===== src/rtl/fetch_stage.sv =====
// Instruction fetch: owns the PC, credit-limited in-order imem requests, PC-tagged buffer to decode.
// Zero-wait memory gives id_valid two cycles after the grant; requests stall when buffer+in-flight reach FIFO_DEPTH.
module fetch_stage #(
  parameter logic [31:0] RESET_PC   = 32'h0000_0000,
  parameter int          FIFO_DEPTH = 4
) (
  input  logic        clk,
  input  logic        rst,
  output logic        imem_req,
  output logic [31:0] imem_addr,
  input  logic        imem_gnt,
  input  logic        imem_rvalid,
  input  logic [31:0] imem_rdata,
  input  logic        redirect_valid,
  input  logic [31:0] redirect_pc,
  output logic        id_valid,
  output logic [31:0] id_instr,
  output logic [31:0] id_pc,
  input  logic        id_ready
);

  localparam int AW = $clog2(FIFO_DEPTH);
  localparam int CW = AW + 1;
  localparam int SW = AW + 2;

  typedef enum logic {RUN, DRAIN} state_t;

  state_t          state, state_nxt;
  logic [31:0]     pc;
  logic [CW-1:0]   outstanding, out_nxt, fifo_count;
  logic [AW-1:0]   tag_wr, tag_rd, buf_wr, buf_rd;
  logic [31:0]     tag_mem   [FIFO_DEPTH];
  logic [31:0]     buf_instr [FIFO_DEPTH];
  logic [31:0]     buf_pc    [FIFO_DEPTH];
  logic [SW-1:0]   credit_sum;
  logic            credit_ok, fire, rsp_acc, push, pop;

  assign pop        = id_valid & id_ready;
  assign credit_sum = SW'(fifo_count) + SW'(outstanding) - SW'(pop);
  assign credit_ok  = credit_sum < SW'(FIFO_DEPTH);
  assign fire       = imem_req & imem_gnt;
  // Responses with nothing in flight are protocol errors and are ignored outright.
  assign rsp_acc    = imem_rvalid & (outstanding != '0);
  assign push       = rsp_acc & (state == RUN) & ~redirect_valid;
  assign out_nxt    = outstanding + CW'(fire) - CW'(rsp_acc);

  always_ff @(posedge clk or posedge rst) begin
    if (rst) state <= RUN;
    else     state <= state_nxt;
  end

  always_comb begin
    state_nxt = state;
    case (state)
      RUN:     if (redirect_valid && out_nxt != '0) state_nxt = DRAIN;
      DRAIN:   if (out_nxt == '0) state_nxt = RUN;
      default: state_nxt = RUN;
    endcase
  end

  always_comb begin
    imem_req = ~rst & (state == RUN) & credit_ok;
  end

  always_ff @(posedge clk or posedge rst) begin
    if (rst) begin
      pc          <= RESET_PC;
      outstanding <= '0;
      tag_wr      <= '0;
      tag_rd      <= '0;
      buf_wr      <= '0;
      buf_rd      <= '0;
      fifo_count  <= '0;
    end else begin
      if (redirect_valid) pc <= redirect_pc & ~32'd3;
      else if (fire)      pc <= pc + 32'd4;
      outstanding <= out_nxt;
      // Tag queue is never flushed: dropped responses still retire their tags in order.
      if (fire)    tag_wr <= tag_wr + AW'(1);
      if (rsp_acc) tag_rd <= tag_rd + AW'(1);
      if (redirect_valid) begin
        buf_wr     <= '0;
        buf_rd     <= '0;
        fifo_count <= '0;
      end else begin
        if (push) buf_wr <= buf_wr + AW'(1);
        if (pop)  buf_rd <= buf_rd + AW'(1);
        fifo_count <= fifo_count + CW'(push) - CW'(pop);
      end
    end
  end

  always_ff @(posedge clk) begin
    if (fire) tag_mem[tag_wr] <= pc;
    if (push) begin
      buf_instr[buf_wr] <= imem_rdata;
      buf_pc[buf_wr]    <= tag_mem[tag_rd];
    end
  end

  assign imem_addr = pc;
  assign id_valid  = (fifo_count != '0);
  assign id_instr  = id_valid ? buf_instr[buf_rd] : 32'd0;
  assign id_pc     = id_valid ? buf_pc[buf_rd]    : 32'd0;

endmodule


===== config.mk =====
export PLATFORM = ihp-sg13g2
export DESIGN_NAME = fetch_stage
export DESIGN_NICKNAME = d
export VERILOG_FILES = /design/src/rtl/fetch_stage.sv
export SDC_FILE = /design/constraint.sdc
export NUM_CORES = 1
export LEC_CHECK = 0
export BUFFER_PORTS_ARGS = -buffer_cell sg13g2_buf_2
export CELL_PAD_IN_SITES_DETAIL_PLACEMENT = 1
export CELL_PAD_IN_SITES_GLOBAL_PLACEMENT = 2
export CORE_ASPECT_RATIO = 1.75
export CORE_UTILIZATION = 45
export DETAILED_ROUTE_END_ITERATION = 6
export PLACE_DENSITY = 0.91
export SLEW_MARGIN = 40
export SYNTH_ARGS = -nofsm -noshare
export SYNTH_HDL_FRONTEND = slang
export SYNTH_SLANG_ARGS = --single-unit

===== constraint.sdc =====
create_clock -name clk -period 1.65 [get_ports clk]
set_clock_uncertainty 0.05 [all_clocks]
set_input_delay 0.165 -clock clk [delete_from_list [all_inputs] [get_ports clk]]
set_output_delay 0.165 -clock clk [all_outputs]
set_load 0.02 [all_outputs]

==> results of run 1 <==
[state kept, by name (all words and copies together), names as in the netlist]
name and cells:
fifo_count 3, buf_wr 2, state 1, tag_rd 2, buf_instr 128, tag_wr 2, outstanding 3, imem_addr 30
buf_rd 2, tag_mem 120, buf_pc 120
[cells by family (layout without fill, tap and decap cells)]
family	Yosys count	after routing	share of synthesized area
muxes	460	460	0.291
other	2	372	0.000415
and+or+nand+nor	201	201	0.0530
buffers and inverters	153	467	0.0488
DFF	413	413	0.579
AOI/OAI and AO/OA	46	46	0.0122
xor gates and xnor gates	38	38	0.0158
[metrics by stage]
| step | instance area [um2] | util | TNS [ns] |
|---|---|---|---|
| global placement | 39500 | 0.513 | 0 |
| global route | 43300 | 0.561 | -0.00425 |
| detailed placement | 39500 | 0.513 | -0.00162 |
| floorplan | 37700 | - | 0 |
| CTS | 43200 | 0.560 | 0 |
| finish | 43300 | 0.561 | 0 |
[area by class of cell]
cell class,count,area [um2]
tie,372,2700
sequential,413,20200
multi-input combinational,745,13000
timing repair buffer,391,4290
inverter,10,54.4
fill,4359,33800
clock buffer,66,2970
[what timing repair did]
| item | 4_1_cts | 5_1_grt |
|---|---|---|
| endpoints found under the hold margin | 48 | 2 |
| cloned | 0 | 0 |
| endpoints found under the setup margin | 60 | 99 |
| resized for setup | 3 | 11 |
| setup buffers | 2 | 1 |
| hold buffers | 39 | 2 |
| pin swaps | 1 | 2 |
[worst max path at each step]
stage | startpoint | to | slack (ns) | cells past startpoint
finish | outstanding[1] | imem_addr[30] | 0.1 | 8
global route | outstanding[0] | buf_pc[1][15] | -0.004 | 8
CTS | buf_rd[0] | id_pc[4] | 0.02 | 5
detailed placement | outstanding[0] | buf_instr[2][29] | -0.002 | 7
global placement | outstanding[0] | buf_instr[2][30] | 0.08 | 7
floorplan | imem_addr[10] | imem_addr[26] | 0.12 | 8
[metal layers]
layer   up-vias  wire [um]
Metal1     6153          -
Metal2     5260      37900
Metal3       64      24800
Metal4        0        418
Metal5        -          0
[critical path, delay by kind of cell (launching register included)]
kind                   cells  cell delay (ns)
AO/OA/AOI/OAI              2             0.20
XOR/XNOR                   1             0.14
buffers and inverters      2             0.28
flip-flops                 1             0.22
AND/OR/NAND/NOR            3             0.54
[power groups by stage]
stage	clock, W	combinational [W]	sequential [W]
3_5_place_dp	0	0.00490	0.0181
2_1_floorplan	0	0.00401	0.0177
3_3_place_gp	0	0.00474	0.0180
6_report	0.00871	0.00498	0.0180
4_1_cts	0.00880	0.00503	0.0180
5_1_grt	0.00915	0.00539	0.0182
[cells in the final DEF, fill, tap and decap left out, drive strengths merged]
cell type    netlist  final
and2              71     71
dlygate4sd3        0     41
and3               4      4
a21o               1      1
mux4              92     92
a21oi              6      6
o21ai             37     37
tiehi              1    368
xor2              23     23
inv               10     10
or2                2      2
nor2              18     18
tielo              1      4
a22oi              1      1
or3                1      1
nand3             16     16
nand3b             3      3
or4                1      1
nand2             39     39
mux2             368    368
xnor2             15     15
nor3              17     17
buf              143    416
dfrbpq           413    413
nand2b             2      2
a221oi             1      1
nor4               5      5
and4               8      8
nand4             14     14
==> impl_summary.log, run 1 <==
[metrics] number of cells on the worst reg-to-reg path: 8
[metrics] number of pins with negative max-slew slack in the final report: 0
[metrics] Clk pin slew, worst setup/hold paths: 0.03 ns
[metrics] maximum resistive drop on vdd: 12.2 mV
[metrics] Die Area: 99,200 um2
[metrics] total core area: 77,100 um2
[metrics] Metal4 global-route usage: 0
[metrics] Synth Flop Type: sg13g2_dfrbpq_1
[metrics] worst-case register-to-register setup slack: 0.1 ns
[metrics] Total Power Consumption: 0.0317 W
[metrics] proportion of power drawn by flip-flops and latches: 0.568
[metrics] standard-cell rows: 97
[metrics] Internal Power: 0.0259 W
[metrics] IO buf count: 161
[metrics] per-cell via count in the routed design: 5.75
[metrics] post-synthesis instance area: 35,000 um2
[metrics] pin count of the biggest net entering global routing: 9
[metrics] cell accounting for the most synthesized area: sg13g2_dfrbpq_1
[metrics] initial detailed-routing violation count: 333
[metrics] number of vias after detailed routing: 11,500
[metrics] global-route wire length before repair: 98,300 um
[metrics] proportion of synthesized chip area in sequential cells: 0.579
[metrics] length of the first detailed-routing pass in iterations: 4
[metrics] synthesized instance count: 1,313
[metrics] global router's overall resource usage: 0.0838
[metrics] sum of overflow across all layers after global routing: 0
[metrics] routing layer with the top usage in global route: Metal2
[metrics] number of distinct library cells after synthesis: 35
[metrics] Comb power frac: 0.157
[metrics] Antenna Diode Count: 0
[metrics] start point of the worst hold path: imem_rdata[0]
[metrics] Total Wirelength: 63,200 um
[metrics] number of well-tap cells placed: 0
[metrics] run status: finished clean
[metrics] CP max stage cell: sg13g2_dfrbpq_1
[metrics] capturing element type of the critical path: flop
[metrics] HPWL reported at the end of detailed placement: 47,500 um
[metrics] critical path class: reg -> reg
[metrics] DIE WIDTH: 246 um
[metrics] terminating pin of the worst hold path: buf_instr[2][0]
[metrics] Final setup viols: 0
[metrics] crit path launch type: flop
[metrics] Leak: 2280 nW
[metrics] most frequent cell after synthesis: sg13g2_dfrbpq_1
[metrics] htree depth: 3
[metrics] CTS tree: done
[metrics] cell type with the highest occurrence count on the critical path: sg13g2_o21ai_1
[metrics] Initial Utilization: 0.454
[metrics] Metal2 Use GR: 0.229
[metrics] hold_ws: 0.0464 ns
[metrics] maximum root-to-sink buffer count: 3
[metrics] routing usage on Metal3: 0.118
[metrics] number of flip-flops and latches in the synthesized netlist: 413
[metrics] final weighted congestion in routability-driven placement: 0.514
[metrics] highest cell delay on the worst timing path: 0.22 ns
[metrics] Setup WS pre-CTS: -0.00162 ns
[metrics] worst setup slack after layout: 0.0986 ns
[metrics] total placed cells including tap cells: 1,887
[metrics] peak fanout along the critical path: 8
[metrics] Yosys warnings: 1
[metrics] Worst Tran Pin Value: 0.371 ns
[metrics] hold path cells: 2
[metrics] Vert. Die Dim: 404 um
[metrics] fraction of final layout cells sized beyond drive strength 1: 0.166
[metrics] worst reg2reg startpoint: outstanding[1]
[metrics] Top Ports: 168
[metrics] area grow syn2layout: 23.8%
[metrics] number of nets with antenna violations after routing: 0
[metrics] critical path, cell by cell: o21ai_1 > and4_1 > or4_1 > buf_4 > buf_2 > nand4_1 > xor2_1 > o21ai_1
[metrics] number of antenna violations at the first check in global routing: 0
[metrics] worst reg2reg endpoint: imem_addr[30]
[metrics] FMAX: 0.645 GHz
[metrics] post-route minimum period: 1.55 ns
[metrics] MaxCap Viol Count: 0
[metrics] normalized max-slew margin: 0.852
[metrics] clock network latency to the later pin of the worst-skew pair: 0.29 ns
[metrics] number of clock buffers inserted by TritonCTS: 61
[metrics] residual DRC count: 0
[metrics] switching power of the nets: 0.00578 W
[metrics] vias in the first global route: 13,100
[metrics] switching share of total power: 0.182
[metrics] average wire per standard cell: 31.6 um
[metrics] Sink Count: 413
[metrics] final cell count without fillers: 1,997
[metrics] count of endpoints failing hold in the final timing report: 0
[metrics] endpoint required time on the critical path: 1.75 ns
[metrics] clock power share: 0.275
[metrics] Mapped Avg Cell Area: 26.6 um2
[metrics] CP arrival: 1.65 ns
[metrics] proportion of netlist area held by the largest area contributor: 0.579
[metrics] Pwr Density: 733 nW/um2
[metrics] pins over their fanout limit: 0
[metrics] fraction of the cycle the final worst path needs: 0.940
[metrics] classification of the worst-slack hold path: in -> reg
[metrics] most area-consuming cells after synthesis: sg13g2_dfrbpq_1, sg13g2_mux2_1, sg13g2_mux4_1
[metrics] net count reported at finish: 2,064
[metrics] Synth top cells by count: sg13g2_dfrbpq_1, sg13g2_mux2_1, sg13g2_mux4_1, sg13g2_and2_1, sg13g2_buf_1
[metrics] buffer type at the clock tree root: sg13g2_buf_16
No activity file was read; power rests on OpenSTA's default activity.
==> inputs of run 2 (changes only) <==
==> constraint.sdc (replaced) <==
create_clock -name clk -period 1.5 [get_ports clk]
set_clock_uncertainty 0.05 [all_clocks]
set_input_delay 0.15 -clock clk [delete_from_list [all_inputs] [get_ports clk]]
set_output_delay 0.15 -clock clk [all_outputs]
set_load 0.02 [all_outputs]
==> run 2 against run 1 <==
The flow now finishes with violations (negative setup slack). Global-route usage is 0.39 points higher. Utilization is 3.4 points higher. Routed wire length is 9.8% higher. Clock-buffer cell count stayed put. Non-clock buffer count is 50 higher. First-iteration DRC count is 60% higher. Critical path depth stayed put. Sequential power is 11% higher. Total power is 13% higher. Die area stayed put. Sequential cell count stayed put. Critical endpoint is now tag_mem[3][10]. Largest cell class unchanged.
==> impl_summary.log, run 2 (synthesized netlist as in run 1, its figures left out) <==
[metrics] run status: finished with violations
[metrics] failing checks: negative setup slack
[metrics] cell count along the critical path: 8
[metrics] critical path class: reg -> reg
[metrics] area grow syn2layout: 31.2%
[metrics] standard-cell rows: 97
[metrics] per-cell via count in the routed design: 5.84
[metrics] Total Power Consumption: 0.0357 W
[metrics] Clk pin slew, worst setup/hold paths: 0.02 ns
[metrics] fraction of final layout cells sized beyond drive strength 1: 0.197
[metrics] classification of the worst-slack hold path: in -> reg
[metrics] number of vias after detailed routing: 12,000
[metrics] CTS tree: done
[metrics] unrepaired setup endpoints after global routing: true
[metrics] length of the first detailed-routing pass in iterations: 4
[metrics] normalized max-slew margin: 0.877
[metrics] highest cell delay on the worst timing path: 0.21 ns
[metrics] IO buf count: 161
[metrics] post-route minimum period: 1.54 ns
[metrics] total negative slack: -0.547 ns
[metrics] peak fanout along the critical path: 8
[metrics] Total Wirelength: 69,400 um
[metrics] Top Ports: 168
[metrics] worst reg2reg startpoint: outstanding[1]
[metrics] post-place instance area: 39,900 um2
[metrics] net count reported at finish: 2,114
[metrics] hold_ws: 0.0295 ns
[metrics] MaxCap Viol Count: 0
[metrics] start point of the worst hold path: redirect_pc[4]
[metrics] Final setup viols: 29
[metrics] total core area: 77,100 um2
[metrics] pins over their fanout limit: 0
[metrics] number of antenna violations at the first check in global routing: 0
[metrics] CP arrival: 1.65 ns
[metrics] global router's overall resource usage: 0.0878
[metrics] number of clock buffers inserted by TritonCTS: 61
[metrics] largest registers in the final layout: buf_instr: 128 flops, buf_pc: 120 flops, tag_mem: 120 flops
[metrics] capturing element type of the critical path: flop
[metrics] maximum root-to-sink buffer count: 3
[metrics] Worst Tran Pin Value: 0.307 ns
[metrics] DIE WIDTH: 246 um
[metrics] total placed cells including tap cells: 1,891
[metrics] vias in the first global route: 13,300
[metrics] critical path launch point: outstanding[1]
[metrics] Final Instance Area: 45,900 um2
[metrics] register with the most flip-flops: buf_instr
[metrics] most frequent standard cell in the layout excluding fill and tap cells: sg13g2_dfrbpq_1
[metrics] Vert. Die Dim: 404 um
[metrics] number of well-tap cells placed: 0
[metrics] Die Area: 99,200 um2
[metrics] residual DRC count: 0
[metrics] CP max stage cell: sg13g2_dfrbpq_2
[metrics] global-route wire length before repair: 102,000 um
[metrics] htree depth: 3
[metrics] crit path launch type: flop
[metrics] number of cells on the worst reg-to-reg path: 8
[metrics] Initial Utilization: 0.454
[metrics] CP Buf/Inv Count: 3
[metrics] HPWL reported at the end of detailed placement: 49,800 um
[metrics] endpoint required time on the critical path: 1.61 ns
[metrics] initial detailed-routing violation count: 533
[metrics] number of nets with antenna violations after routing: 0
[metrics] final cell count without fillers: 2,047
[metrics] number of flip-flops in the largest register: 128
[metrics] hold path cells: 3
[metrics] Antenna Diode Count: 0
[metrics] pin count of the biggest net entering global routing: 9
[metrics] sum of overflow across all layers after global routing: 0
[metrics] critical path, cell by cell: buf_2 > a221oi_1 > or4_1 > nand3_1 > or2_1 > buf_8 > buf_16 > mux2_1
[metrics] worst setup slack after layout: -0.0396 ns
[metrics] category of cells accounting for the largest share of critical-path delay: simple AND/OR/NAND/NOR gates
[metrics] number of pins with negative max-slew slack in the final report: 0
[metrics] Leak: 2190 nW
[metrics] count of endpoints failing hold in the final timing report: 0
[metrics] fraction of the cycle the final worst path needs: 1.03
[metrics] commonest cells after routing, fill and taps aside: sg13g2_dfrbpq_1, sg13g2_mux2_1, sg13g2_tiehi, sg13g2_buf_2, sg13g2_buf_8
[metrics] Pwr Density: 777 nW/um2
[metrics] average wire per standard cell: 33.9 um
[metrics] Sink Count: 413
[metrics] maximum resistive drop on vdd: 8.92 mV
[metrics] buffer type at the clock tree root: sg13g2_buf_16
[metrics] final weighted congestion in routability-driven placement: 0.534
[metrics] FMAX: 0.650 GHz
[metrics] clock network latency to the later pin of the worst-skew pair: 0.29 ns
run 2: cell types whose count changed in the layout (fill, tap and decap cells not counted), sizes merged:
| cell | before | now |
|---|---|---|
| buf | 416 | 454 |
| dlygate4sd3 | 41 | 53 |
run 2: per-layer routing:
metal   up-vias  track usage  routed length, um
Metal1     6281            -                  -
Metal3       97        0.124              26800
Metal4        0      0.00139                652
Metal5        -            0                  0
Metal2     5574        0.238              41900
run 2: worst paths after layout:
kind / end / slack, ns
setup / recovery: tag_mem[3][10] / -0.04
hold / removal: imem_addr[4] / 0.03
setup reg to reg: tag_mem[3][10] / -0.04
hold reg to reg: buf_pc[1][22] / 0.26
max in group asynchronous: tag_wr[1] / 0.81
min in group asynchronous: outstanding[1] / 0.22
run 2: report_power, final:
part           switching (W)  total, W  internal [W]
Combinational        0.00227   0.00622       0.00395
Clock                0.00323   0.00958       0.00634
Sequential           0.00109    0.0199        0.0188
run 2: timing repair:
action / CTS / global route
pin swaps: 8 / 24
gates resized for setup: 51 / 137
endpoints found under the setup margin: 293 / 335
endpoints found under the hold margin: 68 / 17
setup buffers: 11 / 26
hold buffers: 44 / 9
run 2: per-stage QoR:
step | util | setup WS [ns]
after global routing | 0.595 | -0.0950
after global placement | 0.518 | -0.0500
after detailed placement | 0.518 | -0.346
after floorplan | - | 0.0236
final | 0.595 | -0.0396
after CTS | 0.572 | -0.00719
run 2: layout make-up:
type | count | area, um2
timing repair buffer | 441 | 6790
sequential | 413 | 20200
tie | 372 | 2700
clock buffer | 66 | 2970
fill | 4214 | 31200
inverter | 10 | 54.4
multi-input combinational | 745 | 13100
run 2: worst register-to-register path, stage by stage (launching register included):
cell,delay (ns)
sg13g2_dfrbpq_2,0.21
sg13g2_buf_2,0.09
sg13g2_a221oi_1,0.19
sg13g2_or4_1,0.18
sg13g2_nand3_1,0.18
sg13g2_or2_1,0.16
sg13g2_buf_8,0.11
sg13g2_buf_16,0.10
sg13g2_mux2_1,0.15
